`config.mk`:
```
export PLATFORM = asap7
export DESIGN_NAME = word_tokenizer
export DESIGN_NICKNAME = d
export VERILOG_FILES = /design/src/rtl/word_tokenizer.sv
export SDC_FILE = /design/constraint.sdc
export NUM_CORES = 1
export LEC_CHECK = 0
export ABC_AREA = 1
export BUFFER_PORTS_ARGS = -buffer_cell BUFx2_ASAP7_75t_R
export CAP_MARGIN = 20
export CELL_PAD_IN_SITES_DETAIL_PLACEMENT = 0
export CELL_PAD_IN_SITES_GLOBAL_PLACEMENT = 1
export CORE_ASPECT_RATIO = 0.6
export CORE_MARGIN = 1.2
export CORE_UTILIZATION = 47
export CORNER = WC
export DETAILED_ROUTE_END_ITERATION = 10
export GPL_TIMING_DRIVEN = 0
export PLACE_DENSITY = 0.78
export SLEW_MARGIN = 15
export SYNTH_ARGS = -nofsm -noshare
export SYNTH_HDL_FRONTEND = slang
export SYNTH_SLANG_ARGS = --single-unit
```
`constraint.sdc`:
```
# times in ps, capacitances in fF
create_clock -name clk -period 590 [get_ports clk]
set_clock_uncertainty 5 [all_clocks]
set_input_delay 118 -clock clk [delete_from_list [all_inputs] [get_ports clk]]
set_output_delay 118 -clock clk [all_outputs]
set_load 1 [all_outputs]
```
`src/rtl/word_tokenizer.sv`:
```
// word_tokenizer
//   Front end of the keyword nesting checker. Groups a byte stream into
//   whitespace-delimited words and classifies each one, case-insensitively,
//   as BEGIN, END or OTHER. One registered token (kind + saturating length)
//   is emitted per completed word.
// Ports
//   clk, reset        rising-edge clock, asynchronous active-high reset
//   in_valid, in      one ASCII byte consumed per valid cycle
//   flush             end of stream; closes any open word
//   tok_valid         one-cycle pulse, token on tok_kind/tok_len
//   tok_kind          00 OTHER, 01 BEGIN, 10 END
//   tok_len           word length, saturating at all-ones
//   tok_count         tokens emitted since reset, wrapping
//   in_word           high while a word is open
module word_tokenizer #(
  parameter int LEN_W = 8,
  parameter int CNT_W = 16
) (
  input  logic             clk,
  input  logic             reset,
  input  logic             in_valid,
  input  logic [7:0]       in,
  input  logic             flush,
  output logic             tok_valid,
  output logic [1:0]       tok_kind,
  output logic [LEN_W-1:0] tok_len,
  output logic [CNT_W-1:0] tok_count,
  output logic             in_word
);

  localparam logic [3:0] IDLE    = 4'd0;
  localparam logic [3:0] S_B     = 4'd1;
  localparam logic [3:0] S_BE    = 4'd2;
  localparam logic [3:0] S_BEG   = 4'd3;
  localparam logic [3:0] S_BEGI  = 4'd4;
  localparam logic [3:0] S_BEGIN = 4'd5;
  localparam logic [3:0] S_E     = 4'd6;
  localparam logic [3:0] S_EN    = 4'd7;
  localparam logic [3:0] S_END   = 4'd8;
  localparam logic [3:0] S_OTHER = 4'd9;

  localparam logic [1:0] K_OTHER = 2'b00;
  localparam logic [1:0] K_BEGIN = 2'b01;
  localparam logic [1:0] K_END   = 2'b10;

  logic [3:0]       state, state_d;
  logic [LEN_W-1:0] len_q;

  logic [7:0]       lc;
  logic             is_delim, take_char, take_delim, emit;
  logic [3:0]       char_st, word_st;
  logic [LEN_W-1:0] char_len, word_len;
  logic [1:0]       kind_d;

  always_comb begin
    // OR-ing 0x20 folds upper case onto lower case; only the two case
    // variants of a letter map onto the same lowercase code.
    lc         = in | 8'h20;
    is_delim   = (in == 8'h20) || (in == 8'h09) || (in == 8'h0A) || (in == 8'h0D);
    take_char  = in_valid && !is_delim;
    take_delim = in_valid && is_delim;

    char_st = S_OTHER;
    case (state)
      IDLE:   char_st = (lc == 8'h62) ? S_B : (lc == 8'h65) ? S_E : S_OTHER;
      S_B:    char_st = (lc == 8'h65) ? S_BE    : S_OTHER;
      S_BE:   char_st = (lc == 8'h67) ? S_BEG   : S_OTHER;
      S_BEG:  char_st = (lc == 8'h69) ? S_BEGI  : S_OTHER;
      S_BEGI: char_st = (lc == 8'h6E) ? S_BEGIN : S_OTHER;
      S_E:    char_st = (lc == 8'h6E) ? S_EN    : S_OTHER;
      S_EN:   char_st = (lc == 8'h64) ? S_END   : S_OTHER;
      default: char_st = S_OTHER;
    endcase

    if (state == IDLE)     char_len = LEN_W'(1);
    else if (&len_q)       char_len = len_q;
    else                   char_len = len_q + LEN_W'(1);

    // The word as it stands after this cycle's byte. A delimiter leaves it
    // untouched, so a same-cycle flush closes the same word, once.
    word_st  = take_char ? char_st  : state;
    word_len = take_char ? char_len : len_q;

    emit    = (word_st != IDLE) && (take_delim || flush);
    state_d = (emit || take_delim) ? IDLE : word_st;

    case (word_st)
      S_BEGIN: kind_d = K_BEGIN;
      S_END:   kind_d = K_END;
      default: kind_d = K_OTHER;
    endcase
  end

  always_ff @(posedge clk or posedge reset) begin
    if (reset) begin
      state     <= IDLE;
      len_q     <= '0;
      tok_valid <= 1'b0;
      tok_kind  <= K_OTHER;
      tok_len   <= '0;
      tok_count <= '0;
    end else begin
      state     <= state_d;
      len_q     <= word_len;
      tok_valid <= emit;
      if (emit) begin
        tok_kind  <= kind_d;
        tok_len   <= word_len;
        tok_count <= tok_count + CNT_W'(1);
      end
    end
  end

  assign in_word = (state != IDLE);

endmodule

```
==> results of run 1 <==
[cells in the mapped netlist]
cell type	number
OR3x1	6
OAI21x1	19
AOI21x1	13
BUFx2	3
INVx2	2
XOR2x2	17
AND2x2	5
BUFx6f	6
BUFx3	4
DFFASRHQNx1	39
AO21x1	3
AND3x1	6
AOI211x1	1
NOR3x1	11
TIEHIx1	1
NOR2x1	42
OR2x2	2
OA21x2	4
NAND2x1	101
INVx1	52
NAND3x1	11
INVx3	2
BUFx4f	2
OAI22x1	5
NOR2x2	1
NAND2x2	16
OR4x1	1
[layer usage]
layer | GRT usage (%) | up-vias | part of all wire [%] | routed length, um
M5 | 1.57 | 0 | 2.6 | 23
M2 | 20.7 | 1693 | 48 | 423
M7 | 0 | - | 0 | 0
M3 | 10.8 | 156 | 38 | 330
M6 | 0 | 0 | 0 | 0
M4 | 2.84 | 27 | 11 | 96
M1 | - | 1274 | - | -
[worst max-delay path, cell delays in order (launching register included)]
cell and delay [ps]:
DFFASRHQNx1 91, BUFx3 44, INVx2 35, NOR2x1 33
NAND2x1 27, NOR3x1 30, NOR2x1 29, NOR2x1 20
NOR2x1 41, OAI21x1 28, OAI21x1 48, BUFx6f 52
NAND2x1 23, NAND2x2 20
[repair_timing]
item	4_1_cts	5_1_grt
gates resized for setup	0	2
setup buffers	0	3
setup endpoints to repair	0	21
[cell type report]
class / count / area share [%]
plain buffers: 15 / 3.15
clock buffers: 7 / 1.56
clock inverters: 1 / 0.159
inverters: 56 / 4.64
multi-input cells: 264 / 51.5
flip-flops and latches: 39 / 26.9
well taps: 56 / 2.97
tie cells: 39 / 3.10
repair buffers: 42 / 6.09
[kinds of logic after synthesis]
logic type	Yosys count	synth area share, %
DFF	39	31.2
AOI/OAI and AO/OA	45	11.2
other	1	0.0924
xor gates and xnor gates	17	5.76
buffers and inverters	71	8.90
and+or+nand+nor	202	42.8
[sequential cells by signal, summed over array words and instances (netlist names)]
name / count
tok_valid: 1
tok_kind: 2
state: 4
tok_count: 16
len_q: 8
tok_len: 8
[power by group]
group / total [mW] / switching [mW] / internal (mW) / leakage, nW
Sequential: 0.0674 / 0.00764 / 0.0597 / 76.9
Combinational: 0.127 / 0.0752 / 0.0516 / 468
Clock: 0.0421 / 0.0205 / 0.0215 / 16.3
Total: 0.237 / 0.103 / 0.133 / 561
[through the flow]
| stage | total power, mW | hold slack (ps) | setup TNS [ps] | setup slack [ps] |
|---|---|---|---|---|
| detailed placement | 0.196 | 78.2 | -1041 | -50.5 |
| finish | 0.237 | 39.8 | 0 | 30.8 |
| global route | 0.249 | 34.7 | 0 | 0.502 |
| floorplan | 0.173 | 74.1 | 0 | 28.9 |
| global placement | 0.194 | 77.1 | -978 | -47.9 |
| CTS | 0.238 | 37.6 | 0 | 8.13 |
[final timing paths]
check                           endpoint  slack, ps
setup / recovery           tok_count[12]         31
hold / removal                tok_len[7]         40
setup reg to reg           tok_count[12]         31
hold reg to reg              tok_kind[1]         77
max in group asynchronous  tok_count[13]        405
min in group clk             tok_kind[1]         77
==> qor.yml, run 1 <==
final_layout:
  syn_to_final_growth_pct: 16.2
  multi_input_area_um2: 28.3
  drive_above_1_share_pct: 24.8
  final_common_cell: "NAND2x1"
  fin_util_pct: 56.4
  insertedDiodeCount: 0
  nets: 474
  seq_area_um2: 14.8
  final_cell_mix: "NAND2x1 (101), INVx1 (51), BUFx2 (43), NOR2x1 (42)"
  fillers: 557
  design_area_um2: 55.0
  layoutNonFillerInstCount: 519
worst_setup_path:
  crit_fanout: 10
  crit_type: "register to register"
  cp.arrival_ps: 608
  crit_start: "state[0]"
  timing.rr.start: "state[0]"
  worstPathRequired_ps: 639
  worst_r2r_path_depth: 13
  cp-end-kind: "register"
  start_kind: "register"
synth:
  yosysTopAreaCell: "DFFASRHQNx1"
  ys_ff_latch: 39
  synth_warnings: 1
  synth_cell_type_count: 27
  synth_top_area_share_pct: 31.2
  avgSynthCellArea_um2: 0.126
  yosysSeqAreaShare_pct: 31.2
  netlist_area_um2: 47.4
  synthCells: 375
  synthTopCellsByArea: "DFFASRHQNx1 (31%), NAND2x1 (19%), NOR2x1 (7.8%)"
route:
  drc: 0
  routed_wl_um: 873
  vias: 3150
  drtAntennaViolNets: 0
  routedWlPerCell_um: 1.68
  drtPass1Iterations: 4
  via_per_inst: 6.07
  drtIter0Drc: 66
min_path:
  hold_path.class: "primary input to async pin"
power_and_ir_drop:
  powerDensity_nw_per_um2: 4300
  ir_worst_vdd_mv: 1.45
  p_leak_nw: 561
die:
  initial_core_util_pct: 48.5
  rows: 28
  dieHeight_um: 10.2
  die_area_um2: 156
  io_pins: 40
  die_w_um: 15.4
  coreArea_um2: 97.6
sta:
  worst_pin_slew_ps: 138
  relSlewSlack_pct: 57.0
  period_share_pct: 94.8
  drv_slew: 0
  setup-violations-final: 0
  hold_viol_final: 0
  rsz0062_at_grt: "no"
  min_period_ps: 559
  fmax_mhz: 1790
grt:
  grt_max_degree: 18
  grt_overflow: 0
  grt_util_all_layers_pct: 7.29
  grt_pass1_vias: 2888
  grt_pass1_wl_um: 1420
place:
  placed_area_um2: 53.8
  dp_hpwl_um: 713
  port-buffer-count: 37
  routabilityCongestion: 0.561
  place_inst: 508
run:
  max_cap_viol_count: 0
clock_tree:
  cts_buffers: 5
  path_clk_slew_ps: 37
  clockRootBuffer: "BUFx4"
  cts_hold_buf: 0
  clock_latency_ps: 81
  clockBufferDepth: 2
  cts_tree: "built"
  cts_sinks: 39
  htree_levels: 2
outcome:
  status: "finished clean"
Power figures use the tool's default switching activity.
==> inputs of run 2 (changes only) <==
--- a/config.mk
+++ b/config.mk
@@ -8,15 +8,12 @@
 export ABC_AREA = 1
 export BUFFER_PORTS_ARGS = -buffer_cell BUFx2_ASAP7_75t_R
 export CAP_MARGIN = 20
-export CELL_PAD_IN_SITES_DETAIL_PLACEMENT = 0
-export CELL_PAD_IN_SITES_GLOBAL_PLACEMENT = 1
 export CORE_ASPECT_RATIO = 0.6
 export CORE_MARGIN = 1.2
 export CORE_UTILIZATION = 47
 export CORNER = WC
 export DETAILED_ROUTE_END_ITERATION = 10
-export GPL_TIMING_DRIVEN = 0
-export PLACE_DENSITY = 0.78
+export PLACE_DENSITY = 0.64
 export SLEW_MARGIN = 15
 export SYNTH_ARGS = -nofsm -noshare
 export SYNTH_HDL_FRONTEND = slang
==> run 2 against run 1 <==
  * Wire length is 1.9% lower
  * Clock power is 5.9% lower
  * Flip-flop and latch count stayed put
  * Core utilization is 0.78 points higher
  * Register-to-register slack better by 4 ps
  * Clock-buffer cell count is 1 higher
  * Hold slack better by 36 ps
  * Sequential share of layout area is 0.37 points lower
  * Via count is 6.4% higher
  * Cell area is 1.4% higher
  * Critical path depth is 2 lower
  * Die area stayed put
==> qor.yml, run 2 (same netlist as run 1, synthesis figures left out) <==
worst_setup_path:
  crit_family: "simple AND/OR/NAND/NOR gates"  # unchanged
  timing.rr.start: "state[3]"  # was state[0]
  crit_top_cell: "NAND2x1"  # was NOR2x1
  crit_fanout: 14  # was 10
  worstPathRequired_ps: 638  # was 639 ps
  slowest_delay_ps: 122  # was 91 ps
  cp-end-kind: "register"  # unchanged
  reg2reg_to: "state[1]"  # was tok_count[12]
  cp.arrival_ps: 603  # was 608 ps
  crit_chain: "NAND2x1 -> NOR2x1 -> NAND3x1 -> NAND3x1 -> NAND2x1 -> NAND2x1 -> NOR2x1 -> AOI21x1 -> BUFx6f -> BUFx3 -> NOR3x1"  # was BUFx3 -> INVx2 -> NOR2x1 -> NAND2x1 -> NOR3x1 -> NOR2x1 -> NOR2x1 -> NOR2x1 -> OAI21x1 -> OAI21x1 -> BUFx6f -> NAND2x1 -> NAND2x2
  r2r_setup_slack_ps: 35  # was 31 ps
  path_buf_inv: 2  # was 3
  crit_start: "state[3]"  # was state[0]
  worst_r2r_path_depth: 11  # was 13
  crit_type: "register to register"  # unchanged
  start_kind: "register"  # unchanged
  slowest_stage: "DFFASRHQNx1"  # unchanged
final_layout:
  final_common_cell: "NAND2x1"  # unchanged
  drive_above_1_share_pct: 27.8  # was 24.8%
  largest_reg_flops: 16  # unchanged
  final_cell_mix: "NAND2x1 (101), BUFx2 (69), INVx1 (51), NOR2x1 (42)"  # was NAND2x1 (101), INVx1 (51), BUFx2 (43), NOR2x1 (42)
  syn_to_final_growth_pct: 17.8  # was 16.2%
  top_register: "tok_count"  # unchanged
  layoutNonFillerInstCount: 538  # was 519
  nets: 493  # was 474
  design_area_um2: 55.8  # was 55.0 um2
  insertedDiodeCount: 0  # unchanged
  fin_util_pct: 57.2  # was 56.4%
  reg.largest.list: "tok_count (16), len_q (8), tok_len (8)"  # unchanged
place:
  port-buffer-count: 39  # was 37
  placed_area_um2: 54.9  # was 53.8 um2
  dp_hpwl_um: 712  # was 713 um
  place_inst: 530  # was 508
  routabilityCongestion: 0.564  # was 0.561
  dpl_worst_slack_ps: -7.10  # was -50.5 ps
clock_tree:
  path_clk_slew_ps: 36  # was 37 ps
  clock_latency_ps: 82  # was 81 ps
  cts_buffers: 5  # unchanged
  cts_tree: "built"  # unchanged
  clockBufferDepth: 2  # unchanged
  cts-resized-gates: 0  # unchanged
  cts_setup_buffers: 0  # unchanged
  htree_levels: 2  # unchanged
  cts_sinks: 39  # unchanged
  clockRootBuffer: "BUFx4"  # unchanged
  cts_hold_buf: 0  # unchanged
power_and_ir_drop:
  ir_worst_vdd_mv: 1.18  # was 1.45 mV
  p_sw_share_pct: 43.5  # was 43.7%
  p_int_uw: 134  # was 133 uW
  clkPwrFrac_pct: 16.6  # was 17.8%
  seqPwrFrac_pct: 29.2  # was 28.5%
  power_switching_uw: 103  # about the same
  total_power_uw: 238  # was 237 uW
  p_leak_nw: 568  # was 561 nW
  power_frac_comb_pct: 54.2  # was 53.8%
  powerDensity_nw_per_um2: 4260  # was 4300 nW/um2
route:
  drtPass1Iterations: 4  # unchanged
  routedWlPerCell_um: 1.59  # was 1.68 um
  via_per_inst: 6.23  # was 6.07
  drtIter0Drc: 59  # was 66
  vias: 3351  # was 3150
  drc: 0  # unchanged
  routed_wl_um: 856  # was 873 um
  drtAntennaViolNets: 0  # unchanged
die:
  die_w_um: 15.4  # unchanged
  dieHeight_um: 10.2  # unchanged
  initial_core_util_pct: 48.5  # unchanged
  io_pins: 40  # unchanged
  coreArea_um2: 97.6  # unchanged
  rows: 28  # unchanged
  die_area_um2: 156  # unchanged
sta:
  drv_slew: 0  # unchanged
  fin_setup_tns_ps: 0  # unchanged
  layout_setup_ws_ps: 34.9  # was 30.8 ps
  hold_viol_final: 0  # unchanged
  min_period_ps: 555  # was 559 ps
  rsz0062_at_grt: "no"  # unchanged
  fmax_mhz: 1800  # was 1790 MHz
  setup-violations-final: 0  # unchanged
  relSlewSlack_pct: 29.5  # was 57.0%
  holdWs_ps: 75.5  # was 39.8 ps
  worst_pin_slew_ps: 226  # was 138 ps
  period_share_pct: 94.1  # was 94.8%
run:
  max_cap_viol_count: 0  # unchanged
grt:
  grt_util_all_layers_pct: 7.24  # was 7.29%
  grt_max_degree: 34  # was 18
  grt_pass1_wl_um: 1430  # was 1420 um
  grt_pass1_vias: 2963  # was 2888
  grt_overflow: 0  # unchanged
outcome:
  status: "finished clean"  # unchanged
min_path:
  hold_path.class: "primary input to async pin"  # unchanged
-- run 2: cell types whose count changed in the layout (fill, tap and decap cells not counted), sizes merged --
cell	delta
INV	-1
BUF	+20
-- run 2: layer usage --
layer / up-vias / global-route usage (%) / part of all wire [%] / routed length, um
M7: - / 0 / 0 / 0
M6: 0 / 0 / 0 / 0
M5: 0 / 1.96 / 3.4 / 29
M4: 32 / 2.84 / 11 / 96
M3: 190 / 10.4 / 38 / 322
M2: 1817 / 20.6 / 48 / 408
M1: 1312 / - / - / -
-- run 2: how the worst max path moves through the flow --
stage                   end  slack [ps]  cells past startpoint
6_report           state[1]          35                     11
5_1_grt            state[2]          10                     11
4_1_cts            state[2]          35                     11
3_5_place_dp   tok_count[0]          -7                     12
3_3_place_gp   tok_count[0]       -0.01                     13
2_1_floorplan  tok_count[2]          29                     14
-- run 2: cell type report --
class,count,area (um2)
fill,568,41.8
clock buffer,8,0.860
multi-input combinational,264,28.3
tap,56,1.63
timing repair buffer,76,5.93
tie,39,1.71
sequential,39,14.8
inverter,56,2.55
-- run 2: worst register-to-register path: cells and delay by family, from the launching register on --
kind,cells,stage delay (ps)
compound gates,1,28
simple gates,8,287
flops,1,122
buf+inv,2,87
-- run 2: power by group through the flow --
stage | clock network (mW) | registers (mW) | logic [mW]
floorplan | 0 | 0.0677 | 0.105
finish | 0.0396 | 0.0694 | 0.129
global placement | 0 | 0.0705 | 0.129
CTS | 0.0404 | 0.0694 | 0.130
global route | 0.0426 | 0.0703 | 0.137
detailed placement | 0 | 0.0706 | 0.129
==> inputs of run 3 (changes only) <==
--- a/config.mk
+++ b/config.mk
@@ -14,6 +14,7 @@
 export CORNER = WC
 export DETAILED_ROUTE_END_ITERATION = 10
 export PLACE_DENSITY = 0.64
+export RECOVER_POWER = 100
 export SLEW_MARGIN = 15
 export SYNTH_ARGS = -nofsm -noshare
 export SYNTH_HDL_FRONTEND = slang
==> constraint.sdc (replaced) <==
# times in ps, capacitances in fF
create_clock -name clk -period 590 [get_ports clk]
set_clock_uncertainty 5 [all_clocks]
set_input_delay 59 -clock clk [delete_from_list [all_inputs] [get_ports clk]]
set_output_delay 59 -clock clk [all_outputs]
set_load 1 [all_outputs]
==> run 3 against run 2 <==
  * Cell area down 2.2%
  * The run now ends with max-slew violations unresolved
  * Critical path type unchanged
  * Sequential share of layout area grew 0.61 points
  * Via count shrank 5.1%
  * Core utilization fell by 1.3 points
  * Sequential power is 1% lower
  * Register-to-register slack worse by 12 ps
  * Non-clock buffer count shrank 14
==> qor.yml, run 3 (same netlist as run 1, synthesis figures left out) <==
clock_tree:
  path_clk_slew_ps: 35  # was 36 ps
  clockRootBuffer: "BUFx4"  # unchanged
  htree_levels: 2  # unchanged
  cts_sinks: 39  # unchanged
  clockBufferDepth: 2  # unchanged
  clock_latency_ps: 80  # was 82 ps
  cts_hold_buf: 0  # unchanged
  cts_tree: "built"  # unchanged
  cts_buffers: 5  # unchanged
min_path:
  hold_depth: 5
  whs_endpoint: "state[2]"
  hold_path.class: "primary input to register"  # was primary input to async pin
  hold_start: "in_valid"
final_layout:
  largest_reg_flops: 16  # unchanged
  seq_area_um2: 14.8  # unchanged
  multi_input_area_um2: 28.3  # about the same
  top_register: "tok_count"  # unchanged
  insertedDiodeCount: 0  # unchanged
  drive_above_1_share_pct: 25.0  # was 27.8%
  reg.largest.list: "tok_count (16), len_q (8), tok_len (8)"  # unchanged
  syn_to_final_growth_pct: 15.1  # was 17.8%
  final_cell_mix: "NAND2x1 (102), BUFx2 (59), INVx1 (53), NOR2x1 (42)"  # was NAND2x1 (101), BUFx2 (69), INVx1 (51), NOR2x1 (42)
  fillers: 560  # was 568
  nets: 479  # was 493
  final_common_cell: "NAND2x1"  # unchanged
place:
  dp_hpwl_um: 673  # was 712 um
  dpl_worst_slack_ps: 15.8  # was -7.10 ps
  port-buffer-count: 39  # unchanged
  routabilityCongestion: 0.592  # was 0.564
route:
  drc: 0  # unchanged
  via_per_inst: 6.07  # was 6.23
  drtAntennaViolNets: 0  # unchanged
  routed_wl_um: 830  # was 856 um
  vias: 3181  # was 3351
  drtIter0Drc: 55  # was 59
  drtPass1Iterations: 3  # was 4
  routedWlPerCell_um: 1.58  # was 1.59 um
sta:
  rsz0062_at_grt: "no"  # unchanged
  fmax_mhz: 1760  # was 1800 MHz
  layout_setup_ws_ps: 23.2  # was 34.9 ps
  hold_viol_final: 0  # unchanged
  holdWs_ps: 52.8  # was 75.5 ps
  worst_pin_slew_ps: 350  # was 226 ps
  relSlewSlack_pct: -9.30  # was 29.5%
  period_share_pct: 96.1  # was 94.1%
  drv_slew: 27  # was 0
  setup-violations-final: 0  # unchanged
  min_period_ps: 567  # was 555 ps
  fin_setup_tns_ps: 0  # unchanged
grt:
  grt_util_all_layers_pct: 6.86  # was 7.24%
  grt_overflow: 0  # unchanged
  grt_pass1_wl_um: 1350  # was 1430 um
  grt_pass1_vias: 2792  # was 2963
  grt_max_degree: 27  # was 34
worst_setup_path:
  crit_type: "register to register"  # unchanged
  crit_fanout: 14  # unchanged
  worst_r2r_path_depth: 12  # was 11
  start_kind: "register"  # unchanged
  cp-end-kind: "register"  # unchanged
  reg2reg_to: "tok_count[15]"  # was state[1]
  cp.arrival_ps: 614  # was 603 ps
  timing.rr.start: "state[1]"  # was state[3]
  r2r_setup_slack_ps: 23  # was 35 ps
  worstPathRequired_ps: 637  # was 638 ps
die:
  die_area_um2: 156  # unchanged
  rows: 28  # unchanged
  io_pins: 40  # unchanged
  coreArea_um2: 97.6  # unchanged
  dieHeight_um: 10.2  # unchanged
  die_w_um: 15.4  # unchanged
  initial_core_util_pct: 48.5  # unchanged
outcome:
  status: "complete, but fails checks"  # was finished clean
  violations: "max-slew violations"
power_and_ir_drop:
  ir_worst_vdd_mv: 1.25  # was 1.18 mV
  powerDensity_nw_per_um2: 4300  # was 4260 nW/um2
  total_power_uw: 234  # was 238 uW
  p_leak_nw: 546  # was 568 nW
run:
  max_cap_viol_count: 0  # unchanged
run 3: how the worst max path moves through the flow:
stage,slack (ps),cells past startpoint,to,start
CTS,12,12,tok_count[15],state[0]
detailed placement,16,12,tok_count[15],state[0]
global route,3,12,tok_count[1],state[1]
finish,23,12,tok_count[15],state[1]
floorplan,68,12,tok_count[2],state[3]
global placement,16,12,tok_count[11],state[0]
run 3: routing by layer:
metal  vias up  GRT usage (%)  wire length, um
M5           0           1.54               25
M1        1284              -                -
M6           0              0                0
M2        1706           19.0              384
M4          28           2.74              102
M3         163           10.5              317
M7           -              0                0
run 3: critical path: stages, from the launching register on:
cell and delay [ps]:
DFFASRHQNx1 128, NOR2x1 36, INVx1 30, NOR2x1 36
OAI21x1 34, NAND2x1 45, NOR2x1 30, NAND3x1 33
AOI21x1 29, AOI21x1 32, BUFx6f 46, NAND2x1 28
NAND2x2 18
run 3: power by group:
| part | internal, mW | switching [mW] |
|---|---|---|
| sequential | 0.0597 | 0.00890 |
| combinational | 0.0504 | 0.0732 |
| clock | 0.0221 | 0.0194 |
run 3: cell type report:
type	instances	share of cell area, %
clock buffers	8	1.71
inverters	56	4.63
multi-input cells	264	51.8
flip-flops and latches	39	27.1
well taps	56	2.99
tie cells	39	3.13
repair buffers	62	8.61
run 3: timing repair:
action,in CTS,in global routing
endpoints found under the hold margin,0,0
gates resized for setup,0,1
setup buffers,0,10
endpoints found under the setup margin,0,19
run 3: stage by stage:
stage	cells	instance area [um2]	util [%]
CTS	514	53.9	55.2
floorplan	413	49.0	-
global route	524	54.5	55.9
finish	524	54.5	55.9
detailed placement	506	52.9	54.3
global placement	506	52.9	54.3
